===== config.mk =====
export PLATFORM = ihp-sg13g2
export DESIGN_NAME = fifo_wr_arbiter
export DESIGN_NICKNAME = d
export VERILOG_FILES = /design/src/rtl/fifo_wr_arbiter.sv
export SDC_FILE = /design/constraint.sdc
export NUM_CORES = 1
export LEC_CHECK = 0
export BUFFER_PORTS_ARGS = -buffer_cell sg13g2_buf_4
export CAP_MARGIN = 20
export CORE_AREA = 24 24 105 108
export CTS_BUF_LIST = sg13g2_buf_4 sg13g2_buf_8
export CTS_CLUSTER_DIAMETER = 30
export CTS_CLUSTER_SIZE = 5
export DETAILED_ROUTE_END_ITERATION = 7
export DIE_AREA = 0 0 129 132
export HOLD_SLACK_MARGIN = 0.12
export PLACE_DENSITY = 0.94
export SYNTH_ARGS = -nofsm -noshare
export SYNTH_HDL_FRONTEND = slang
export SYNTH_SLANG_ARGS = --single-unit

===== constraint.sdc =====
create_clock -name clk -period 1.5 [get_ports clk]
set_input_delay 0.225 -clock clk [delete_from_list [all_inputs] [get_ports clk]]
set_output_delay 0.225 -clock clk [all_outputs]
set_load 0.1 [all_outputs]

===== src/rtl/fifo_wr_arbiter.sv =====
// rtl/fifo_wr_arbiter.sv - round-robin burst write arbiter in front of a single-clock FIFO
//
// Shares one FIFO write port among NUM_REQ valid/ready producers. In IDLE the
// arbiter picks the next valid producer after the previous winner, then locks
// onto it for a burst of up to MAX_BURST beats. Accepted beats are forwarded
// combinationally to the FIFO write side; FIFO full stalls the granted producer.
//
// Ports:
//   clk           rising-edge clock
//   rst_n         asynchronous active-low reset
//   req_valid     per-producer beat valid
//   req_data      producer i data in bits [i*DATA_W +: DATA_W]
//   req_last      per-producer end-of-packet marker
//   req_ready     per-producer beat accepted (only granted producer, only when not full)
//   fifo_full     FIFO full flag (registered inside the FIFO)
//   fifo_wr_en    FIFO write strobe
//   fifo_wr_data  FIFO write data, zero when fifo_wr_en is low
//   grant_id      current or most recent owner index
//   busy          high while a burst is in progress

module fifo_wr_arbiter #(
    parameter int NUM_REQ   = 4,
    parameter int DATA_W    = 32,
    parameter int MAX_BURST = 4,
    localparam int GID_W    = $clog2(NUM_REQ),
    localparam int CNT_W    = $clog2(MAX_BURST + 1)
) (
    input  logic                      clk,
    input  logic                      rst_n,
    input  logic [NUM_REQ-1:0]        req_valid,
    input  logic [NUM_REQ*DATA_W-1:0] req_data,
    input  logic [NUM_REQ-1:0]        req_last,
    output logic [NUM_REQ-1:0]        req_ready,
    input  logic                      fifo_full,
    output logic                      fifo_wr_en,
    output logic [DATA_W-1:0]         fifo_wr_data,
    output logic [GID_W-1:0]          grant_id,
    output logic                      busy
);

    typedef enum logic {
        IDLE  = 1'b0,
        BURST = 1'b1
    } state_t;

    state_t             state;
    state_t             state_nxt;
    logic [GID_W-1:0]   last_winner;
    logic [CNT_W-1:0]   beat_cnt;

    logic               any_valid;
    logic               found;
    logic [GID_W-1:0]   winner;
    logic [GID_W:0]     cand;

    logic               g_valid;
    logic               g_last;
    logic [DATA_W-1:0]  g_data;
    logic               accept;
    logic [CNT_W-1:0]   beat_cnt_inc;
    logic               hit_max;
    logic               burst_end;

    // Round-robin search: first valid index strictly after last_winner,
    // wrapping modulo NUM_REQ. The extra bit in cand keeps the sum from
    // overflowing before the wrap subtraction for non-power-of-two NUM_REQ.
    always_comb begin
        any_valid = |req_valid;
        found     = 1'b0;
        winner    = '0;
        cand      = '0;
        for (int off = 1; off <= NUM_REQ; off++) begin
            cand = {1'b0, last_winner} + (GID_W+1)'(off);
            if (cand >= (GID_W+1)'(NUM_REQ)) begin
                cand = cand - (GID_W+1)'(NUM_REQ);
            end
            if (!found && req_valid[cand[GID_W-1:0]]) begin
                found  = 1'b1;
                winner = cand[GID_W-1:0];
            end
        end
    end

    // Granted producer's stream signals.
    always_comb begin
        g_valid = 1'b0;
        g_last  = 1'b0;
        g_data  = '0;
        for (int i = 0; i < NUM_REQ; i++) begin
            if (GID_W'(i) == grant_id) begin
                g_valid = req_valid[i];
                g_last  = req_last[i];
                g_data  = req_data[i*DATA_W +: DATA_W];
            end
        end
    end

    assign accept       = (state == BURST) && g_valid && !fifo_full;
    assign beat_cnt_inc = beat_cnt + CNT_W'(1);
    assign hit_max      = (beat_cnt_inc == CNT_W'(MAX_BURST));

    // A stalled beat (valid but full) never ends the burst; a missing valid
    // always does, so an idle owner cannot starve the others.
    assign burst_end = (state == BURST) &&
                       (!g_valid || (accept && (g_last || hit_max)));

    // State register.
    always_ff @(posedge clk or negedge rst_n) begin
        if (!rst_n) begin
            state <= IDLE;
        end else begin
            state <= state_nxt;
        end
    end

    // Next-state logic.
    always_comb begin
        state_nxt = state;
        case (state)
            IDLE: begin
                if (any_valid) begin
                    state_nxt = BURST;
                end
            end
            BURST: begin
                if (burst_end) begin
                    state_nxt = IDLE;
                end
            end
            default: state_nxt = IDLE;
        endcase
    end

    // Outputs. Everything is derived from the state register, so an
    // asynchronous reset forces all outputs low in the same cycle.
    always_comb begin
        req_ready    = '0;
        fifo_wr_en   = 1'b0;
        fifo_wr_data = '0;
        busy         = 1'b0;
        if (state == BURST) begin
            busy = 1'b1;
            for (int i = 0; i < NUM_REQ; i++) begin
                if (GID_W'(i) == grant_id) begin
                    req_ready[i] = !fifo_full;
                end
            end
            if (accept) begin
                fifo_wr_en   = 1'b1;
                fifo_wr_data = g_data;
            end
        end
    end

    // Grant bookkeeping. last_winner resets to NUM_REQ-1 so the first search
    // starts at producer 0.
    always_ff @(posedge clk or negedge rst_n) begin
        if (!rst_n) begin
            grant_id    <= '0;
            last_winner <= GID_W'(NUM_REQ - 1);
            beat_cnt    <= '0;
        end else begin
            case (state)
                IDLE: begin
                    if (any_valid) begin
                        grant_id <= winner;
                        beat_cnt <= '0;
                    end
                end
                BURST: begin
                    if (accept) begin
                        beat_cnt <= beat_cnt_inc;
                    end
                    if (burst_end) begin
                        last_winner <= grant_id;
                    end
                end
                default: begin
                    beat_cnt <= '0;
                end
            endcase
        end
    end

endmodule


==> results of run 1 <==
-- power groups by stage --
| stage | sequential, mW | clock [mW] | combinational, mW |
|---|---|---|---|
| 4_1_cts | 0.506 | 0.129 | 3.10 |
| 2_1_floorplan | 0.619 | 0 | 2.31 |
| 5_1_grt | 0.514 | 0.140 | 3.38 |
| 3_5_place_dp | 0.508 | 0 | 3.08 |
| 6_report | 0.503 | 0.128 | 3.24 |
| 3_3_place_gp | 0.506 | 0 | 3.04 |
-- metrics by stage --
stage          TNS (ns)  area [um^2]  util (%)  cells  setup slack (ns)
2_1_floorplan         0         2720         -    140            0.0350
3_3_place_gp          0         5270      82.3    330             0.181
3_5_place_dp          0         5270      82.3    330             0.145
4_1_cts               0         5330      83.3    334           0.00382
5_1_grt         -0.0874         5470      85.5    337           -0.0260
6_report              0         5470      85.5    337            0.0540
-- cell usage in the layout (no fill, tap or decap) --
| cell | netlist | routed |
|---|---|---|
| buf_1 | 3 | 14 |
| a22oi_1 | 2 | 2 |
| buf_8 | 7 | 11 |
| inv_4 | 1 | 1 |
| nand3_1 | 2 | 2 |
| and2_2 | 0 | 9 |
| dfrbpq_2 | 0 | 3 |
| nor2_2 | 1 | 3 |
| nand2_1 | 5 | 5 |
| mux4_1 | 33 | 33 |
| dfrbpq_1 | 8 | 5 |
| nand2_2 | 1 | 1 |
| buf_2 | 0 | 9 |
| a221oi_1 | 2 | 2 |
| mux2_1 | 4 | 4 |
| nand2b_1 | 1 | 1 |
| nor3_1 | 3 | 1 |
| inv_1 | 6 | 7 |
| o21ai_1 | 4 | 4 |
| buf_4 | 2 | 174 |
| nor2b_1 | 4 | 4 |
| a21oi_1 | 4 | 4 |
| nand3b_1 | 2 | 2 |
| nor3_2 | 0 | 2 |
| a21o_1 | 1 | 1 |
| nor2_1 | 10 | 8 |
| and2_1 | 34 | 25 |
-- logic make-up after synthesis --
group / Yosys count / synth area share [%]
muxes: 37 / 49.8
and+or+nand+nor: 63 / 20.8
buffers and inverters: 19 / 9.71
AOI/OAI and AO/OA: 13 / 5.09
DFF: 8 / 14.7
-- area by class of cell --
class / count / area [um^2]
Timing Repair Buffer: 205 / 2920
Sequential cell: 8 / 397
Multi-Input combinational cell: 113 / 2060
Fill cell: 205 / 927
Clock inverter: 1 / 5.44
Inverter: 7 / 43.5
Clock buffer: 3 / 43.5
-- registers in the layout, indices dropped and copies added (netlist names) --
| name | count |
|---|---|
| grant_id | 2 |
| beat_cnt | 3 |
| last_winner | 2 |
| state | 1 |
-- timing repair --
action,4_1_cts,5_1_grt
setup buffers,0,3
endpoints found under the setup margin,12,25
gates resized for setup,3,13
-- per-layer routing --
layer	part of all wire [%]	wire length [um]	global-route usage, %	vias to the layer above
Metal2	55	6990	24.6	849
Metal3	44	5660	15.6	21
Metal5	0	0	0	-
Metal1	-	-	-	965
Metal4	1.2	157	0.268	0
-- final timing paths --
| kind | startpoint | end | slack [ns] | cells past startpoint |
|---|---|---|---|---|
| setup reg to reg | grant_id[1] | last_winner[1] | 0.30 | 8 |
| setup / recovery | grant_id[1] | fifo_wr_data[28] | 0.05 | 6 |
| hold / removal | rst_n | state | 0.28 | 1 |
| hold reg to reg | beat_cnt[2] | beat_cnt[2] | 0.35 | 2 |
| max in group asynchronous | rst_n | beat_cnt[2] | 1.20 | 1 |
| min in group clk | req_valid[0] | grant_id[0] | 0.34 | 4 |
==> flow_summary_export.csv, run 1 <==
group,metric,value,unit
route,ant_nets,0,
worst_setup_path,crit_required,1.27,ns
clocking,cts.sinks,8,
timing,fin_crit_sh,96.4,%
logic_synthesis,netlist_top_cells_count,"34 x and2_1, 33 x mux4_1, 10 x nor2_1, 8 x dfrbpq_1, 7 x buf_8",
logic_synthesis,yosys-top-cells-area,"mux4_1 47%, dfrbpq_1 15%, and2_1 12%",
route,dr.pass1.iters,4,
clocking,cts_tree,"built",
clocking,cts_htree_levels,1,
power,pwr-share-seq,13.0,%
power,p_total,3.87,mW
power,p_clk_share,3.3,%
worst_setup_path,critPathSlowestCell,"dfrbpq_2",
timing,finalSetupViolations,0,
hold_path,hp-class,"in2async",
global_routing,grtUsageTotal,9.89,%
logic_synthesis,synth_area,2670,um^2
timing,fanout_violations,0,
clocking,cts.clk_slew.worst_paths,0.04,ns
floorplan,std_cell_rows,21,
floorplan,ios,179,
global_routing,grt_pass1_wl,17600,um
floorplan,die_width,129,um
logic_synthesis,synth_top_cell_by_area,"mux4_1",
power,p_sw,1.78,mW
timing,hold_violations,0,
worst_setup_path,critical_path_buf_inv_count,4,
logic_synthesis,yosysMostFrequentCell,"and2_1",
final_layout,final_layout_size_suffix_gt1_share,63.2,%
power,p_sw_share,46.0,%
logic_synthesis,yosysSeqAreaShare,14.7,%
power,p_leak,135,nW
logic_synthesis,yosysWarnings,1,
floorplan,initial_core_util,41.8,%
final_layout,nNetsFinal,477,
clocking,cts_buffer_depth,2,
floorplan,die-area,17000,um^2
clocking,clockRootBuffer,"buf_4",
logic_synthesis,synth_area_per_cell,19.1,um^2
timing,worst_pin_slew,0.224,ns
worst_setup_path,critPathKind,"reg2out",
route,drtIter0Drc,138,
global_routing,first_global_vias,2110,
timing,post-route-min-period,1.45,ns
power,powerDensity,706,nW/um^2
global_routing,grt_max_degree,9,
floorplan,well_tap_count,0,
timing,max_freq,0.692,GHz
flow_run,maxCapViolCount,0,
logic_synthesis,syn_inst,140,
floorplan,chipHeight,132,um
timing,drv_slew,0,
route,wl,12800,um
worst_setup_path,cp_max_fo,8,
power,combPwrFrac,83.7,%
logic_synthesis,synth_nets,279,
logic_synthesis,ys_seq_elements,8,
clocking,cts_hold_buf,0,
timing,fin_skew,0.00124,ns
final_layout,antenna_cells,0,
logic_synthesis,synth_top_area_share,47.0,%
route,vias,1835,
logic_synthesis,synthFlopType,"dfrbpq_1",
route,routedWlPerCell,38.0,um
power,peakVddDrop,0.00509,V
route,drc,0,
clocking,cts_buffers,3,
status,status,"complete, no violations",
timing,whs,0.280,ns
worst_setup_path,path_cells,"buf_8 > buf_2 > buf_1 > mux4_1 > and2_2 > buf_4",
placed_design,post-dp-hpwl,11600,um
worst_setup_path,crit_family,"buffers and inverters",
route,viasPerCell,5.45,
clocking,clk_latency,0.17,ns
final_layout,areaGrowthSynthToFinish,105,%
timing,slew_headroom,91.1,%
global_routing,antenna_found_initial,0,
floorplan,fp.coreArea,6400,um^2
worst_setup_path,endpoint_kind,"primary output",
placed_design,numPortBuffers,178,
worst_setup_path,arrival,1.22,ns
logic_synthesis,ys_types,23,
power,p_int,2.09,mW
global_routing,grt-ovfl-total,0,
worst_setup_path,max_stage_delay,0.23,ns
worst_setup_path,cp-start-kind,"flop",
placed_design,gp_congestion,0.629,
No activity file was read; power rests on OpenSTA's default activity.
==> inputs of run 2 (changes only) <==
==> constraint.sdc (replaced) <==
create_clock -name clk -period 1.5 [get_ports clk]
set_input_delay 0.075 -clock clk [delete_from_list [all_inputs] [get_ports clk]]
set_output_delay 0.075 -clock clk [all_outputs]
set_load 0.1 [all_outputs]
==> run 2 against run 1 <==
Against the previous run:
- clock skew increased by 0.0026 ns
- sequential share of layout area grew 0.17 points
- count of clock-buffer cells in the layout stayed put
- power down 3.7%
- via count increased by 5.1%
- hold slack worse by 0.15 ns
- combinational power fell by 4%
- utilization shrank 3.1 points
- maximum frequency rose by 0.95%
- critical endpoint is now fifo_wr_data[27]
- highest routed layer unchanged
==> flow_summary_export.csv, run 2 (same netlist as run 1, synthesis figures left out) <==
group,metric,value,unit
floorplan,initial_core_util,41.8,%
timing,whs,0.129,ns
worst_setup_path,cp-start-kind,"flop",
timing,fanout_violations,0,
power,p_leak,139,nW
final_layout,areaGrowthSynthToFinish,97.5,%
clocking,cts.clk_slew.worst_paths,0.04,ns
timing,drv_slew,0,
route,wl,13700,um
final_layout,final_layout_size_suffix_gt1_share,61.9,%
clocking,clk_latency,0.16,ns
timing,slew_headroom,87.2,%
global_routing,antenna_found_initial,0,
route,dr.pass1.iters,4,
worst_setup_path,r2r_start,"grant_id[0]",
global_routing,grt_pass1_wl,18700,um
final_layout,antenna_cells,0,
global_routing,gr-usage-metal4,0,%
global_routing,first_global_vias,2025,
route,routedWlPerCell,41.7,um
placed_design,gp_congestion,0.637,
global_routing,top_usage_layer,"Metal2",
timing,post-route-min-period,1.43,ns
timing,finalSetupViolations,0,
worst_setup_path,arrival,1.36,ns
clocking,cts_buffer_depth,2,
timing,rsz0062_at_grt,"false",
worst_setup_path,max_stage_delay,0.27,ns
route,drc,0,
final_layout,largest_reg_flops,3,
timing,fin_crit_sh,95.5,%
worst_setup_path,critPathSlowestCell,"dfrbpq_1",
final_layout,final_common_cell,"buf_4",
worst_setup_path,path_cells,"buf_1 > buf_4 > mux4_1 > and2_2 > buf_4",
placed_design,numPortBuffers,178,
global_routing,grtUsageTotal,10.7,%
placed_design,post-dp-hpwl,12600,um
hold_path,hp-class,"in2async",
final_layout,seq_area,392,um^2
power,p_total,3.72,mW
power,powerDensity,705,nW/um^2
status,status,"complete, no violations",
flow_run,maxCapViolCount,0,
final_layout,fillers,231,
global_routing,grt_max_degree,9,
final_layout,top_regs,"beat_cnt: 3 flops, grant_id: 2 flops, last_winner: 2 flops",
worst_setup_path,crit_required,1.42,ns
route,viasPerCell,5.88,
clocking,cts_htree_levels,1,
clocking,cts_buffers,3,
worst_setup_path,reg2reg_depth,6,
final_layout,final_cell_mix,"183 x buf_4, 33 x mux4_1, 25 x and2_1, 11 x buf_1, 10 x nor2_1",
worst_setup_path,reg2reg_to,"last_winner[0]",
power,peakVddDrop,0.00490,V
route,vias,1929,
worst_setup_path,worstSetupStartpoint,"grant_id[1]",
placed_design,place_inst,325,
floorplan,chipHeight,132,um
floorplan,die-area,17000,um^2
worst_setup_path,cp_common_cell,"buf_4",
final_layout,nNetsFinal,469,
clocking,clockRootBuffer,"buf_4",
clocking,post-cts-setup-buffers,0,
floorplan,die_width,129,um
timing,fin_skew,0.00384,ns
clocking,cts_tree,"built",
floorplan,ios,179,
global_routing,gr-usage-metal3,15.5,%
global_routing,grt_use_metal2,28.7,%
worst_setup_path,cp_max_fo,8,
clocking,cts.sinks,8,
final_layout,top_register,"beat_cnt",
timing,hold_violations,0,
floorplan,fp.coreArea,6400,um^2
worst_setup_path,critPathKind,"reg2out",
route,drtIter0Drc,171,
worst_setup_path,rrSetupSlack,0.28,ns
worst_setup_path,endpoint_kind,"primary output",
final_layout,multi_input_area,2050,um^2
timing,worst_pin_slew,0.321,ns
global_routing,grt-ovfl-total,0,
worst_setup_path,worstSetupEndpoint,"fifo_wr_data[27]",
floorplan,std_cell_rows,21,
final_layout,fin_cells,328,
floorplan,well_tap_count,0,
route,ant_nets,0,
timing,max_freq,0.698,GHz
## run 2: cell count changes in the layout (fill, tap and decap cells not counted), sizes merged
| cell | delta |
|---|---|
| buf | -8 |
| inv | -1 |
## run 2: per-stage QoR
stage	area [um^2]	setup WS, ns	setup TNS, ns	utilization [%]
after global placement	5210	0.198	0	81.4
after floorplan	2700	-0.233	-0.559	-
after global routing	5280	0.00747	0	82.5
final	5280	0.0676	0	82.5
after CTS	5260	0.00943	0	82.2
after detailed placement	5210	0.149	0	81.4
## run 2: worst max-delay path: cells and delay by family, from the launching register on
kind                   cells  cell delay (ns)
flip-flops                 1             0.27
buffers and inverters      3             0.56
multiplexers               1             0.26
AND/OR/NAND/NOR            1             0.10
## run 2: timing repair
action	CTS	global route
endpoints found under the setup margin	9	19
hold endpoints to repair	0	0
hold buffers	0	0
resized for setup	2	6
cloned	0	0
## run 2: power by group
group          switching, mW  internal (mW)
Combinational           1.64           1.47
Sequential            0.0732          0.419
Clock                 0.0513         0.0732
## run 2: area by class of cell
| type | count | area share, % |
|---|---|---|
| Sequential cell | 8 | 7.43 |
| Multi-Input combinational cell | 113 | 38.9 |
| Inverter | 7 | 0.825 |
| Clock buffer | 3 | 0.825 |
| Timing Repair Buffer | 197 | 52.0 |
## run 2: how the worst min path moves through the flow
stage	end	from
6_report	last_winner[0]	rst_n
5_1_grt	last_winner[0]	rst_n
4_1_cts	last_winner[0]	rst_n
3_5_place_dp	last_winner[0]	rst_n
3_3_place_gp	last_winner[0]	rst_n
2_1_floorplan	beat_cnt[0]	rst_n
## run 2: routing by layer
| layer | up-vias | wire [um] |
|---|---|---|
| Metal5 | - | 0 |
| Metal4 | 0 | 317 |
| Metal3 | 58 | 5690 |
| Metal2 | 921 | 7680 |
| Metal1 | 950 | - |
==> inputs of run 3 (changes only) <==
- CELL_PAD_IN_SITES_DETAIL_PLACEMENT: not set -> 1
- CELL_PAD_IN_SITES_GLOBAL_PLACEMENT: not set -> 1
- CORE_AREA: 24 24 105 108 -> 24 24 121 124
- DIE_AREA: 0 0 129 132 -> 0 0 145 148
- PLACE_DENSITY: 0.94 -> 0.93
==> run 3 against run 2 <==
Against the previous run:
- design area up 0.45%
- clock skew down 0.0032 ns
- utilization down 25 points
- clock power about the same
- sequential power up 0.8%
- first-iteration DRC count down 22%
- sequential share of layout area about the same
- count of clock-buffer cells in the layout unchanged
- routed wire length up 1.5%
- global-route usage down 2.2 points
- final cell count up 0.61%
- largest cell class unchanged
==> flow_summary_export.csv, run 3 (same netlist as run 1, synthesis figures left out) <==
group,metric,value,unit
final_layout,fin_cells,330,
final_layout,largest_reg_flops,3,
global_routing,top_usage_layer,"Metal2",
route,viasPerCell,5.61,
worst_setup_path,cp-start-kind,"flop",
clocking,cts_tree,"built",
placed_design,pre_cts_slack,0.221,ns
worst_setup_path,crit_family,"buffers and inverters",
timing,post-route-min-period,1.39,ns
floorplan,std_cell_rows,25,
final_layout,final_common_cell,"buf_4",
timing,finalSetupViolations,0,
floorplan,die_width,145,um
worst_setup_path,arrival,1.32,ns
floorplan,fp.coreArea,9160,um^2
clocking,cts_htree_levels,1,
hold_path,hp-class,"in2async",
timing,fanout_violations,0,
final_layout,antenna_cells,0,
worst_setup_path,critical_path_buf_inv_count,4,
final_layout,top_register,"beat_cnt",
route,drc,0,
clocking,cts_buffer_depth,2,
timing,drv_slew,0,
timing,max_freq,0.718,GHz
global_routing,grt_pass1_wl,19100,um
final_layout,final_cell_mix,"182 x buf_4, 33 x mux4_1, 25 x and2_1, 14 x buf_1, 10 x nor2_1",
global_routing,grt_max_degree,9,
clocking,post-cts-setup-buffers,0,
power,powerDensity,704,nW/um^2
worst_setup_path,cp_max_fo,7,
timing,whs,0.137,ns
clocking,cts.sinks,8,
timing,setup_slack,0.107,ns
power,p_leak,265,nW
worst_setup_path,critPathSlowestCell,"dfrbpq_1",
flow_run,maxCapViolCount,0,
timing,fin_crit_sh,92.9,%
worst_setup_path,critPathKind,"reg2out",
route,ant_nets,0,
timing,slew_headroom,85.2,%
timing,setup_tns,0,ns
placed_design,post-dp-hpwl,13000,um
worst_setup_path,cp_common_cell,"buf_2",
global_routing,antenna_found_initial,0,
clocking,clk_latency,0.16,ns
final_layout,final_layout_size_suffix_gt1_share,61.5,%
floorplan,ios,179,
timing,hold_violations,0,
clocking,cts_buffers,3,
status,status,"complete, no violations",
global_routing,gr-usage-metal4,0,%
timing,worst_pin_slew,0.371,ns
floorplan,initial_core_util,29.2,%
route,wl,13900,um
power,p_total,3.73,mW
global_routing,grtUsageTotal,8.52,%
global_routing,gr-usage-metal3,11.9,%
global_routing,grt_use_metal2,23.8,%
timing,fin_skew,0.000600,ns
placed_design,place_inst,327,
floorplan,well_tap_count,0,
route,drtIter0Drc,134,
floorplan,die-area,21500,um^2
final_layout,areaGrowthSynthToFinish,98.4,%
power,peakVddDrop,0.00643,V
placed_design,dpl_cell_area,5250,um^2
route,dr.pass1.iters,4,
timing,rsz0062_at_grt,"false",
final_layout,fin_area,5300,um^2
placed_design,gp_congestion,0.632,
worst_setup_path,path_cells,"buf_2 > buf_2 > buf_1 > mux4_1 > and2_1 > buf_4",
global_routing,first_global_vias,2088,
route,vias,1850,
placed_design,numPortBuffers,178,
clocking,cts.clk_slew.worst_paths,0.04,ns
floorplan,chipHeight,148,um
final_layout,postLayoutCoreUtil,57.9,%
worst_setup_path,crit_required,1.42,ns
route,routedWlPerCell,42.1,um
worst_setup_path,endpoint_kind,"primary output",
worst_setup_path,max_stage_delay,0.25,ns
clocking,clockRootBuffer,"buf_4",
final_layout,nNetsFinal,471,
final_layout,top_regs,"beat_cnt: 3 flops, grant_id: 2 flops, last_winner: 2 flops",
global_routing,grt-ovfl-total,0,
-- run 3: path summary, 6_finish.rpt --
| path | slack [ns] | end | cells after the start | startpoint |
|---|---|---|---|---|
| min | 0.14 | last_winner[0] | 1 | rst_n |
| max in group asynchronous | 1.34 | beat_cnt[1] | 1 | rst_n |
| max reg2reg | 0.33 | beat_cnt[2] | 8 | grant_id[1] |
| max | 0.11 | fifo_wr_data[7] | 6 | grant_id[0] |
| min reg2reg | 0.33 | beat_cnt[2] | 2 | beat_cnt[2] |
| min in group clk | 0.20 | beat_cnt[0] | 4 | fifo_full |
-- run 3: metal layers --
metal	vias to the layer above	routed length, um	part of all wire (%)
Metal1	958	-	-
Metal2	858	8260	59
Metal3	34	5430	39
Metal4	0	208	1.5
Metal5	-	0	0
-- run 3: what timing repair did --
action | CTS | global route
hold buffers | 0 | 0
hold endpoints to repair | 0 | 0
setup endpoints to repair | 0 | 17
gates resized for setup | 0 | 3
-- run 3: final cells by class --
| cell class | count | area [um^2] |
|---|---|---|
| flip-flops and latches | 8 | 394 |
| clock buffers | 3 | 43.5 |
| fillers | 614 | 3860 |
| inverters | 7 | 43.5 |
| repair buffers | 199 | 2770 |
| multi-input cells | 113 | 2050 |
-- run 3: where the power goes --
part	total (mW)	internal [mW]	switching (mW)
Clock	0.123	0.0731	0.0498
Sequential	0.496	0.422	0.0738
Combinational	3.11	1.48	1.63
Total	3.73	1.98	1.75
